**src/rtl/demultiplexer1to4_tdm.sv**
```systemverilog
// Receive side of the 4:1 time-division link: tracks the slot with a 2-bit
// counter aligned by frame_sync and presents each recovered frame as one word.
module demultiplexer1to4_tdm #(
  parameter int WIDTH = 1
) (
  input  logic               clk,
  input  logic               reset,
  input  logic [WIDTH-1:0]   din,
  input  logic               din_valid,
  input  logic               frame_sync,
  output logic [4*WIDTH-1:0] out,
  output logic               word_valid,
  output logic [1:0]         s,
  output logic               locked,
  output logic               sync_error
);

  typedef enum logic {
    ST_HUNT,
    ST_LOCKED
  } state_t;

  state_t                  state, state_n;
  logic [1:0]              s_n;
  logic [2:0][WIDTH-1:0]   shadow, shadow_n;
  logic [4*WIDTH-1:0]      out_n;
  logic                    word_valid_n;
  logic                    sync_error_n;

  always_ff @(posedge clk) begin
    if (reset) begin
      state      <= ST_HUNT;
      s          <= 2'd0;
      shadow     <= '0;
      out        <= '0;
      word_valid <= 1'b0;
      sync_error <= 1'b0;
    end else begin
      state      <= state_n;
      s          <= s_n;
      shadow     <= shadow_n;
      out        <= out_n;
      word_valid <= word_valid_n;
      sync_error <= sync_error_n;
    end
  end

  // Only beats (din_valid) advance anything; pulses default low every cycle.
  always_comb begin
    state_n      = state;
    s_n          = s;
    shadow_n     = shadow;
    out_n        = out;
    word_valid_n = 1'b0;
    sync_error_n = 1'b0;

    if (din_valid) begin
      case (state)
        ST_HUNT: begin
          if (frame_sync) begin
            shadow_n[0] = din;
            s_n         = 2'd1;
            state_n     = ST_LOCKED;
          end
        end
        ST_LOCKED: begin
          if (frame_sync && (s != 2'd0)) begin
            // Misaligned sync: drop the partial word and realign on this beat.
            sync_error_n = 1'b1;
            shadow_n[0]  = din;
            s_n          = 2'd1;
          end else begin
            case (s)
              2'd0: shadow_n[0] = din;
              2'd1: shadow_n[1] = din;
              2'd2: shadow_n[2] = din;
              default: begin
                out_n        = {din, shadow[2], shadow[1], shadow[0]};
                word_valid_n = 1'b1;
              end
            endcase
            s_n = s + 2'd1;
          end
        end
        default: state_n = ST_HUNT;
      endcase
    end
  end

  assign locked = (state == ST_LOCKED);

endmodule
```
**config.mk**
```make
export PLATFORM = asap7
export DESIGN_NAME = demultiplexer1to4_tdm
export DESIGN_NICKNAME = d
export VERILOG_FILES = /design/src/rtl/demultiplexer1to4_tdm.sv
export SDC_FILE = /design/constraint.sdc
export NUM_CORES = 1
export LEC_CHECK = 0
export BUFFER_PORTS_ARGS = -buffer_cell BUFx2_ASAP7_75t_R
export CAP_MARGIN = 30
export CORE_AREA = 1 1 5.1 5.3
export CORNER = BC
export DETAILED_ROUTE_END_ITERATION = 16
export DIE_AREA = 0 0 6.1 6.3
export PLACE_DENSITY = 0.84
export SLEW_MARGIN = 20
export SYNTH_ARGS = -nofsm -noshare
export SYNTH_HDL_FRONTEND = slang
export SYNTH_SLANG_ARGS = --single-unit
```
**constraint.sdc**
```tcl
# times in ps, capacitances in fF
create_clock -name clk -period 335 [get_ports clk]
set_input_delay 16.75 -clock clk [delete_from_list [all_inputs] [get_ports clk]]
set_output_delay 16.75 -clock clk [all_outputs]
set_load 0.5 [all_outputs]
```
Yosys cells after proc, flatten, opt, wreduce, memory -nomap -nowiden --
Index checks and enable logic that the tools add are counted. Widths: inputs -> output; s select.
Cells by class: add/sub/neg operators 1, eq/ne operators 4, multiplexer cells 11, bitwise operators 4, reduce and logical (&&, ||, !) cells 11
Operators by type and width (count):
- $reduce_and 4->1 | 3
- $mux 1 | 7
- $reduce_or 3->1 | 2
- $mux 2 | 2
- $not 1->1 | 4
- $pmux 2 s2 | 1
- $reduce_or 4->1 | 1
- $ne 3x1->1 const B | 1
- $reduce_and 3->1 | 1
- $add 2x1->2 const B | 1
- $eq 2x1->1 const B | 1
- $eq 2x2->1 const B | 1
- $logic_not 2->1 | 1
- $ne 2x2->1 const B | 1
- $pmux 1 s2 | 1
- $reduce_and 2->1 | 1
- $reduce_bool 2->1 | 1
- $logic_and 1x1->1 | 1
Word-level totals: register bits after elaboration 12, output and inout port bits 9, word-level logic and storage cells 39

Logic depth before layout (Yosys ltp) --
Gate-level depths: netlist (run 1).
depth in word-level cells 4, depth in mapped cells 4

Worst setup path before layout (run 1) --
Ideal clock, no wire load.
kind reg2reg, start register s[0], end register shadow[1] (netlist name), setup time 10.1 ps, arrival 124.8 ps, slack 200.1 ps, cell stages (with the launch flop) 5, buffers on the path 1, clock period less this slack 134.9 ps, cells stage by stage DFFHQNx1 BUFx6f OR2x2 OR5x1 OA211x2
On the way: cells in the longest elaborated chain, start to end 4
Ends and longest elaborated chain:
- start, declared | line 13 | output logic [1:0] s,
- start signal, assigned | line 40 | s <= s_n;
- $reduce_bool 2->1 | line 67 | if (frame_sync && (s != 2'd0)) begin
- $logic_and 1x1->1 | line 67
- $not 1->1 (no source line)
- $reduce_and 4->1 (no source line) (*)
- end signal, assigned | line 41 | shadow <= shadow_n;
- end, declared | line 25 | logic [2:0][WIDTH-1:0] shadow, shadow_n;
Mark *: on every way between the ends. The rest lies on a longest branch, timed or not. A chain may end at the register's enable or synchronous reset.

Worst setup path in the final report (run 1) --
start register state (netlist: locked), end output locked
RTL lines:
- start, declared | line 23 | state_t state, state_n;
- start signal, assigned | line 39 | state <= state_n;
- end, declared | line 14 | output logic locked,
No word-level cell between the ends.

==> impl_results.md, run 1 <==
* Clock transition at path regs at 17 ps
* Primary FF master, synth: DFFHQNx1
* Syn Inst Count at 66
* Syn-to-layout area delta at 17.6%
* GR Util M4 at 0.0241
* Overall power at about 0.11 mW
* CP max stage delay at about 56 ps
* Top-Level Pins at 14
* Post-synthesis compound-gate area fraction at 0.230
* Area share of fa/ha/maj cells after synthesis at 0
* DRC at 0
* WL/cell at ~1.3 microns
* Top cells by area, synth: DFFHQNx1 (39%), AOI211x1 (7.9%), AND5x1 (6.6%)
* Post-place setup slack at about 190 ps
* Arr. time, crit path at 128 ps
* Worst Setup Path Type: register to output pin
* Placement Cell Area at between 10 and 15 sq um
* Slowest cell on the critical path: DFFHQNx1
* Nets at between 80 and 90
* M3 Usage GRT at 0.0838
* Clock skew at between 1.5 and 2 ps
* #FFs+latches synth at 12
* Full die area at roughly 38 sq um
* Period minus WS final at 145 ps
* First-pass GRT wire length at roughly 230 microns
* Fin worst setup slack at between 150 and 200 ps
* Clk Latency, worst-skew pair at slightly above 30 ps
* R2R Setup Slk at 191 ps
* CP Capture Type: output pin
* Core area at approximately 16 sq um
* Number of CTS-inserted buffers at 3
* XOR/XNOR Fraction of Synth Area at 0
* Largest net degree at the start of global routing at 12
* Cell taking the most area after synthesis: DFFHQNx1
* Share of cells above drive strength 1 at 0.364
* Largest fanout on the critical path at 10
* GPL Wtd Cong at a little under 0.5
* Clock root buffer: BUFx2
* Worst relative slew slack at 0.842
* Grt total ovfl at 0
* RSZ-0062 raised after global routing: false
* Crit-path cells: INVx2 -> BUFx2
* Width of the die at just over 6 microns
* Setup tns final at 0 ps
* CTS tree: done
* Most used routing layer: M2
* Ratio of final minimum period to clock period at 0.433
* Hold slack at between 1 and 1.5 ps
* VDD IR max at approximately 2600 uV
* Crit-path leading delay family: flip-flops
* CTS Buffer Depth at 2
* DR pass1 iterations at 1
* YS warnings at 1
* Sequential area share after synthesis at 0.394
* Top-area cell type share of the netlist area at 0.394
* Final-report hold violation count at 0
* Post-Layout Inst Area at between 10 and 15 sq um
* Antenna-violating nets left at 0
* Max Cap Viol at 0
* Vias after detailed routing at between 600 and 700
* Startpoint Class: register
* PostCTS Resize Cnt at 0
* Hold WC Path Type: primary input to register
* Placed cell count at a little over 100
* PD cells at 10200 mW/mm^2
* Post-route insts no fill at between 100 and 150
* Fmax at ~6900 MHz
* Main combinational cell family by area after synthesis: simple AND/OR/NAND/NOR gates
* H-Tree Depth at 1
* Cell Area, Synth at 8.88 sq um
* First DRT Iteration DRCs at 0
* Row count at 15
* GRT Total Usage at 0.0479
* Post-synthesis simple-gate area fraction at 0.236
* Dpl hpwl at 107 microns
* Grt M2 use at 0.0987
* Worst Path Required at 318 ps
* Antenna diode count at 0
* Status: finished, final reports clean
* Final Util at 0.636
* Input/output buffers at 13
* Vias in the first global route at about 550
* CTS Hold Bufs at 0
* Clk sinks at 12
* Vias per cell at 5.93
* Avg Inst Size Synth at between 0.1 and 0.15 sq um
* P_leak at 5.36 nW
* Drt total wl at around 140 microns
* Final setup viols at 0
* Net Count, Synth at 71
* Post-synth ARST share at 0
* WP buf/inv at 2
* Slew Viols, Final at 0
* Die H at about 6.3 microns
* Synth cell types at 23
* Most frequent cells after synthesis: DFFHQNx1 (12), INVx1 (12), AND5x1 (5)
* Setup bufs post-CTS at 0
* Initial Util at 0.541
* Actual slew at the worst max-slew pin at between 50 and 60 ps
-- layout make-up --
type	instances	area, sq um
multi-input cells	34	4.14
fillers	91	5.96
clock buffers	4	0.335
well taps	30	0.875
flip-flops and latches	12	3.50
inverters	14	0.642
repair buffers	13	0.948
-- sequential cells by signal, indices dropped and copies added, names as in the netlist --
name	cells
shadow	3
locked	1
s	2
out	4
word_valid	1
sync_error	1
-- power breakdown --
group          leakage [nW]  total, mW  switching [mW]  internal, mW
Sequential             1.97     0.0575         0.00212        0.0554
Combinational          3.18     0.0116         0.00683       0.00482
Clock                 0.217     0.0378          0.0186        0.0192
Total                  5.36      0.107          0.0276        0.0794
-- layout by cell type (no fill, tap or decap), types with 2 or more instances in the layout --
master,n
AND3x1,2
AND4x1,2
AND5x1,5
AOI211x1,4
BUFx2,16
DFFHQNx1,12
INVx1,12
INVx2,2
NAND2x1,3
NOR2x1,3
OA211x2,2
OA21x2,2
OR2x2,2
OR5x1,2
-- kinds of logic (layout without fill, tap and decap cells) --
| logic type | Yosys count | count (layout) |
|---|---|---|
| buffers and inverters | 20 | 31 |
| AO/OA/AOI/OAI | 13 | 13 |
| flip-flops | 12 | 12 |
| AND/OR/NAND/NOR | 21 | 21 |
-- worst paths after layout --
kind | startpoint | endpoint | cells past startpoint
worst max-delay path | locked$_SDFFE_PP0P_ | locked | 2
worst min-delay path | reset | locked$_SDFFE_PP0P_ | 2
worst max register to register | s[0]$_SDFFE_PP0P_ | out[0]$_SDFFE_PP0P_ | 3
worst min register to register | out[2]$_SDFFE_PP0P_ | out[2]$_SDFFE_PP0P_ | 1
-- routing by layer --
metal  wire length (microns)  part of all wire  vias to the layer above
M2                        52              0.37                      332
M6                         0                 0                        0
M5                         7             0.050                        0
M3                        67              0.48                       36
M4                        14              0.10                       12
M1                         -                 -                      254
M7                         0                 0                        -
(Power assumes the default switching activity.)
==> run 2: changes to the inputs <==
--- a/config.mk
+++ b/config.mk
@@ -7,11 +7,11 @@
 export LEC_CHECK = 0
 export BUFFER_PORTS_ARGS = -buffer_cell BUFx2_ASAP7_75t_R
 export CAP_MARGIN = 30
-export CORE_AREA = 1 1 5.1 5.3
+export CORE_MARGIN = 1
+export CORE_UTILIZATION = 47
 export CORNER = BC
 export DETAILED_ROUTE_END_ITERATION = 16
-export DIE_AREA = 0 0 6.1 6.3
-export PLACE_DENSITY = 0.84
+export PLACE_DENSITY = 0.78
 export SLEW_MARGIN = 20
 export SYNTH_ARGS = -nofsm -noshare
 export SYNTH_HDL_FRONTEND = slang
==> constraint.sdc (replaced) <==
# times in ps, capacitances in fF
create_clock -name clk -period 125 [get_ports clk]
set_input_delay 6.25 -clock clk [delete_from_list [all_inputs] [get_ports clk]]
set_output_delay 6.25 -clock clk [all_outputs]
set_load 0.5 [all_outputs]
==> run 2 against run 1 <==
Non-clock buffer count up 12. Setup slack worse by 200 ps. Critical path depth up 1. The flow now finishes with violations (setup timing). Flip-flop and latch count unchanged. Clock power rose to 2.7 times the previous value. Utilization up 4.0 points. Sequential share of layout area down 4.0 points. Highest routed layer unchanged. Worst hold slack better by 0.39 ps.
==> impl_results.md, run 2 (synthesized netlist as in run 1, its figures left out) <==
* RR Endpoint: out[1]$_SDFFE_PP0P_
* Fill cells at 99 (+8.8%)
* Clk sinks at 12 (unchanged)
* Crit-path cells: BUFx6f -> OR4x2 -> AOI211x1
* Max FFs per register at 4 (unchanged)
* Grt total ovfl at 0 (unchanged)
* CP Capture Type: register
* H-Tree Depth at 1 (unchanged)
* Hold EP: sync_error$_SDFF_PP0_
* CP max stage delay at 48 ps (-9 ps)
* Commonest non-fill, non-tap cell in the layout: BUFx2
* Worst Setup Path Type: register to register
* Actual slew at the worst max-slew pin at 32.9 ps (-17.7 ps)
* Max Cap Viol at 0 (unchanged)
* Clock skew at 2.27 ps (+0.606 ps)
* Post-place setup slack at -9.74 ps (-202 ps)
* GPL Wtd Cong at 0.491 (-0.45%)
* Slowest cell on the critical path: DFFHQNx1
* Status: finished with violations
* R2R depth at 3 (unchanged)
* Failing checks: setup timing
* Internal power at 0.224 mW (+180%)
* Post-Layout Inst Area at 11.8 sq um (+13%)
* Initial Util at 0.507 (-0.0338)
* Full die area at 40.3 sq um (+4.8%)
* Sw Ratio at 0.260 (+0.00207)
* Nets at 95 (+14%)
* RSZ-0062 raised after global routing: true
* DRC at 0 (unchanged)
* Ratio of final minimum period to clock period at 1.05
* CTS Buffer Depth at 2 (unchanged)
* VDD IR max at 6990 uV (+170%)
* Width of the die at 6.35 microns (+4.0%)
* Psw at 0.0787 mW (+190%)
* Arr. time, crit path at 151 ps (+23 ps)
* Fmax at about 7600 MHz
* Worst relative slew slack at 0.897 (+0.0554)
* WP buf/inv at 1 (-1)
* CTS tree: done
* Core area at 17.5 sq um (+6.7%)
* GRT Total Usage at 0.0542 (+0.00630)
* Reg power frac at 0.500 (-0.037)
* PD cells at 25600 mW/mm^2 (+150%)
* Hold Startpoint: frame_sync
* P_leak at 7.12 nW (+33%)
* Clock transition at path regs at 18 ps (about the same)
* Largest fanout on the critical path at 5 (-5)
* Comb pwr share at 0.163 (+0.054)
* Top-Level Pins at 14 (unchanged)
* CP Launch Point: locked$_SDFFE_PP0P_
* Largest regs: out (4), shadow (3), s (2)
* Syn-to-layout area delta at 33.3%
* Slew Viols, Final at 0 (unchanged)
* Hold path cells at 2 (unchanged)
* Startpoint Class: register
* Vias after detailed routing at 682 (+7.6%)
* Die H at 6.35 microns (+0.73%)
* Share of cells above drive strength 1 at 0.472 (+0.108)
* Clk Latency, worst-skew pair at 31 ps (about the same)
* Drt total wl at 171 microns (+22%)
* DR pass1 iterations at 2 (+1)
* Dpl hpwl at 130 microns (+22%)
* Final Util at 0.677 (+0.0402)
* WL/cell at 1.44 microns (+9.8%)
* Input/output buffers at 13 (unchanged)
* Antenna-violating nets left at 0 (unchanged)
* Number of CTS-inserted buffers at 3 (unchanged)
* Worst Path Required at 145 ps (-173 ps)
* First DRT Iteration DRCs at 10 (+10)
* Largest net degree at the start of global routing at 11 (-1)
* Antenna diode count at 0 (unchanged)
* Final setup viols at 7 (+7)
* Period minus WS final at 131 ps
* Row count at 15 (unchanged)
* Hold WC Path Type: primary input to register
* Placement Cell Area at 11.1 sq um (+10%)
* Fin worst setup slack at -5.95 ps (-196 ps)
* R2R Setup Slk at -6 ps (-197 ps)
* Crit-path leading delay family: flip-flops
* Largest register by flop count: out
* Most frequent cells in the layout: BUFx2 (17), DFFHQNx1 (12), INVx1 (11)
* Vias in the first global route at 652 (+19%)
* Vias per cell at 5.73 (-3.3%)
* Reg2reg start: locked$_SDFFE_PP0P_
* Clock power frac at 0.337 (-0.017)
* First-pass GRT wire length at 273 microns (+21%)
* Clock root buffer: BUFx2
* Final-report hold violation count at 0 (unchanged)
## run 2: changes by cell type in the layout (fill, tap and decap cells not counted)
cell and change:
BUFx3 +6, INVx1 -1, BUFx6f +5, NOR2x1 -1, INVx2 +1, BUFx2 +1, NOR2x2 +1
## run 2: cell type report
cell class	count	area [sq um]	share of cell area
Sequential cell	12	3.50	0.296
Timing Repair Buffer	25	2.27	0.192
Clock buffer	4	0.335	0.0283
Tap cell	30	0.875	0.0739
Inverter	14	0.656	0.0554
Multi-Input combinational cell	34	4.20	0.355
## run 2: through the flow
step	total power [mW]	cells	hold WS [ps]	TNS (ps)
after floorplan	0.188	66	18.7	-45.3
after global placement	0.200	112	32.1	-27.1
after detailed placement	0.201	112	32.1	-40.5
after CTS	0.300	117	0.0728	-32.7
after global routing	0.308	119	1.46	-55.2
final	0.303	119	1.68	-31.9
## run 2: power groups by stage
stage / clock network, mW / logic (mW) / registers (mW)
4_1_cts: 0.102 / 0.0469 / 0.151
2_1_floorplan: 0 / 0.0335 / 0.155
5_1_grt: 0.105 / 0.0510 / 0.152
3_3_place_gp: 0 / 0.0439 / 0.157
3_5_place_dp: 0 / 0.0446 / 0.157
6_report: 0.102 / 0.0493 / 0.151
## run 2: how the worst max path moves through the flow
stage,cells after the start,end,slack (ps)
3_5_place_dp,4,shadow[1]$_SDFFE_PP0P_,-10
5_1_grt,3,out[1]$_SDFFE_PP0P_,-10
4_1_cts,3,out[3]$_SDFFE_PP0P_,-5
2_1_floorplan,4,shadow[1]$_SDFFE_PP0P_,-10
6_report,3,out[1]$_SDFFE_PP0P_,-6
3_3_place_gp,4,shadow[1]$_SDFFE_PP0P_,-6
## run 2: routing by layer
metal,share of wire,vias to the layer above,GRT usage,wire length (microns)
M7,0,-,0,0
M6,0,0,0,0
M5,0.053,0,0.0316,9
M4,0.076,12,0.0247,13
M3,0.49,39,0.107,84
M2,0.37,353,0.103,64
M1,-,278,-,-
## run 2: repair_timing
item	CTS	global route
setup endpoints to repair	9	11
pin swaps	5	5
hold buffers	1	1
setup buffers	1	1
hold endpoints to repair	5	1
gates resized for setup	1	2
==> run 3: changes to the inputs <==
--- a/config.mk
+++ b/config.mk
@@ -12,6 +12,7 @@
 export CORNER = BC
 export DETAILED_ROUTE_END_ITERATION = 16
 export PLACE_DENSITY = 0.78
+export REMOVE_ABC_BUFFERS = 1
 export SLEW_MARGIN = 20
 export SYNTH_ARGS = -nofsm -noshare
 export SYNTH_HDL_FRONTEND = slang
==> run 3 against run 2 <==
The flow still finishes with violations (setup timing). Power up 0.20%. Sequential share of layout area down 0.15 points. Cell count up 2.5%. Worst hold slack worse by 1.1 ps. First-iteration DRC count up 60%.
==> impl_results.md, run 3 (synthesized netlist as in run 1, its figures left out) <==
* First-pass GRT wire length at 283 microns (+3.7%)
* Nets at 98 (+3.2%)
* Hold Startpoint: din
* Worst Path Required at 119 ps (-26 ps)
* Max FFs per register at 4 (unchanged)
* Row count at 15 (unchanged)
* CTS Buffer Depth at 2 (unchanged)
* PD cells at 25300 mW/mm^2 (-1.1%)
* Arr. time, crit path at 127 ps (-24 ps)
* Most frequent cells in the layout: BUFx2 (16), BUFx3 (13), INVx1 (11)
* Commonest non-fill, non-tap cell in the layout: BUFx2
* Setup tns final at -42.8 ps (-10.9 ps)
* Post-place setup slack at -6.51 ps (+3.23 ps)
* RSZ-0062 raised after global routing: true
* Worst Setup Path Type: register to output pin
* Vias in the first global route at 646 (-0.92%)
* CP Launch Point: s[0]$_SDFFE_PP0P_
* Hold WC Path Type: primary input to register
* Failing checks: setup timing
* Clock skew at 1.98 ps (-0.294 ps)
* H-Tree Depth at 1 (unchanged)
* Status: finished with violations
* GRT Total Usage at 0.0549 (+0.000699)
* Full die area at 40.3 sq um (unchanged)
* VDD IR max at 9450 uV (+35%)
* CTS tree: done
* Core area at 17.5 sq um (unchanged)
* GPL Wtd Cong at 0.491 (+0.14%)
* DRC at 0 (unchanged)
* P_leak at 7.29 nW (+2.4%)
* Reg2reg start: s[0]$_SDFFE_PP0P_
* Largest net degree at the start of global routing at 11 (unchanged)
* Vias per cell at 5.47 (-4.6%)
* Initial Util at 0.507 (unchanged)
* Top-Level Pins at 14 (unchanged)
* Antenna-violating nets left at 0 (unchanged)
* Worst relative slew slack at 0.896 (-0.00166)
* Dpl hpwl at 120 microns (-7.9%)
* Fmax at 7510 MHz (-1.6%)
* Clk sinks at 12 (unchanged)
* Largest register by flop count: out
* Ratio of final minimum period to clock period at 1.06 (+0.0170)
* Slowest cell on the critical path: DFFHQNx1
* Overall power at 0.303 mW (+0.20%)
* Drt total wl at 158 microns (-7.6%)
* R2R depth at 3 (unchanged)
* Width of the die at 6.35 microns (unchanged)
* Input/output buffers at 13 (unchanged)
* CP max stage delay at 47 ps (about the same)
* Max Cap Viol at 0 (unchanged)
* Clock transition at path regs at 17 ps (about the same)
* First DRT Iteration DRCs at 16 (+6)
* Vias after detailed routing at 667 (-2.2%)
* Hold slack at 0.601 ps (-1.08 ps)
* Syn-to-layout area delta at 35.1%
* Clk Latency, worst-skew pair at 30 ps (about the same)
* Actual slew at the worst max-slew pin at 33.4 ps (+0.530 ps)
* Startpoint Class: register
* DR pass1 iterations at 2 (unchanged)
* Grt total ovfl at 0 (unchanged)
* Antenna diode count at 0 (unchanged)
* Die H at 6.35 microns (unchanged)
* Slew Viols, Final at 0 (unchanged)
* Largest regs: out (4), shadow (3), s (2)
* Crit-path cells: BUFx3 -> INVx2 -> BUFx3 -> BUFx3
* Period minus WS final at 133 ps (+2.12 ps)
* Number of CTS-inserted buffers at 3 (unchanged)
* Largest fanout on the critical path at 4 (-1)
* CP Capture Type: output pin
* Hold path cells at 2 (unchanged)
* Share of cells above drive strength 1 at 0.522 (+0.0498)
* Final setup viols at 10 (+3)
* Crit-path most repeated cell: BUFx3
* Clock root buffer: BUFx2
* Final Util at 0.686 (+0.00917)
* Final-report hold violation count at 0 (unchanged)
* Fin worst setup slack at -8.08 ps (-2.12 ps)
* WL/cell at 1.30 microns (-9.9%)
[run 3: metrics by stage]
step	area (sq um)	std cells
after floorplan	8.28	60
after global placement	11.0	113
after detailed placement	11.0	113
after CTS	12.0	122
after global routing	12.0	122
final	12.0	122
[run 3: worst max-delay path: cells and delay by family (launching register included)]
kind / cells / cell delay (ps)
buffers and inverters: 4 / 49
DFF: 1 / 47
[run 3: worst paths after layout]
check / end / slack, ps
hold / removal: shadow[0]$_SDFFE_PP0P_ / 0.6
hold reg to reg: out[2]$_SDFFE_PP0P_ / 40
setup reg to reg: out[1]$_SDFFE_PP0P_ / -7
setup / recovery: s[0] / -8
[run 3: what timing repair did]
item,4_1_cts,5_1_grt
endpoints found under the hold margin,7,0
setup buffers,3,0
setup endpoints to repair,11,12
pin swaps,3,2
resized for setup,6,2
hold buffers,2,0
[run 3: area by class of cell]
cell class	instances	area (sq um)
Tap cell	30	0.875
Multi-Input combinational cell	34	4.21
Clock buffer	4	0.335
Inverter	14	0.671
Fill cell	93	5.50
Timing Repair Buffer	28	2.38
Sequential cell	12	3.53
[run 3: power breakdown]
group	switching, mW	total, mW	internal, mW	leakage [nW]
registers	0.00384	0.153	0.149	2.05
clock network	0.0499	0.101	0.0515	0.217
logic	0.0245	0.0496	0.0250	5.02
[run 3: per-layer routing]
| metal | vias to the layer above | track usage | wire length (microns) |
|---|---|---|---|
| M1 | 284 | - | - |
| M2 | 331 | 0.117 | 61 |
| M3 | 44 | 0.102 | 74 |
| M4 | 8 | 0.0381 | 18 |
| M5 | 0 | 0.0116 | 3 |
| M6 | 0 | 0 | 0 |
| M7 | - | 0 | 0 |
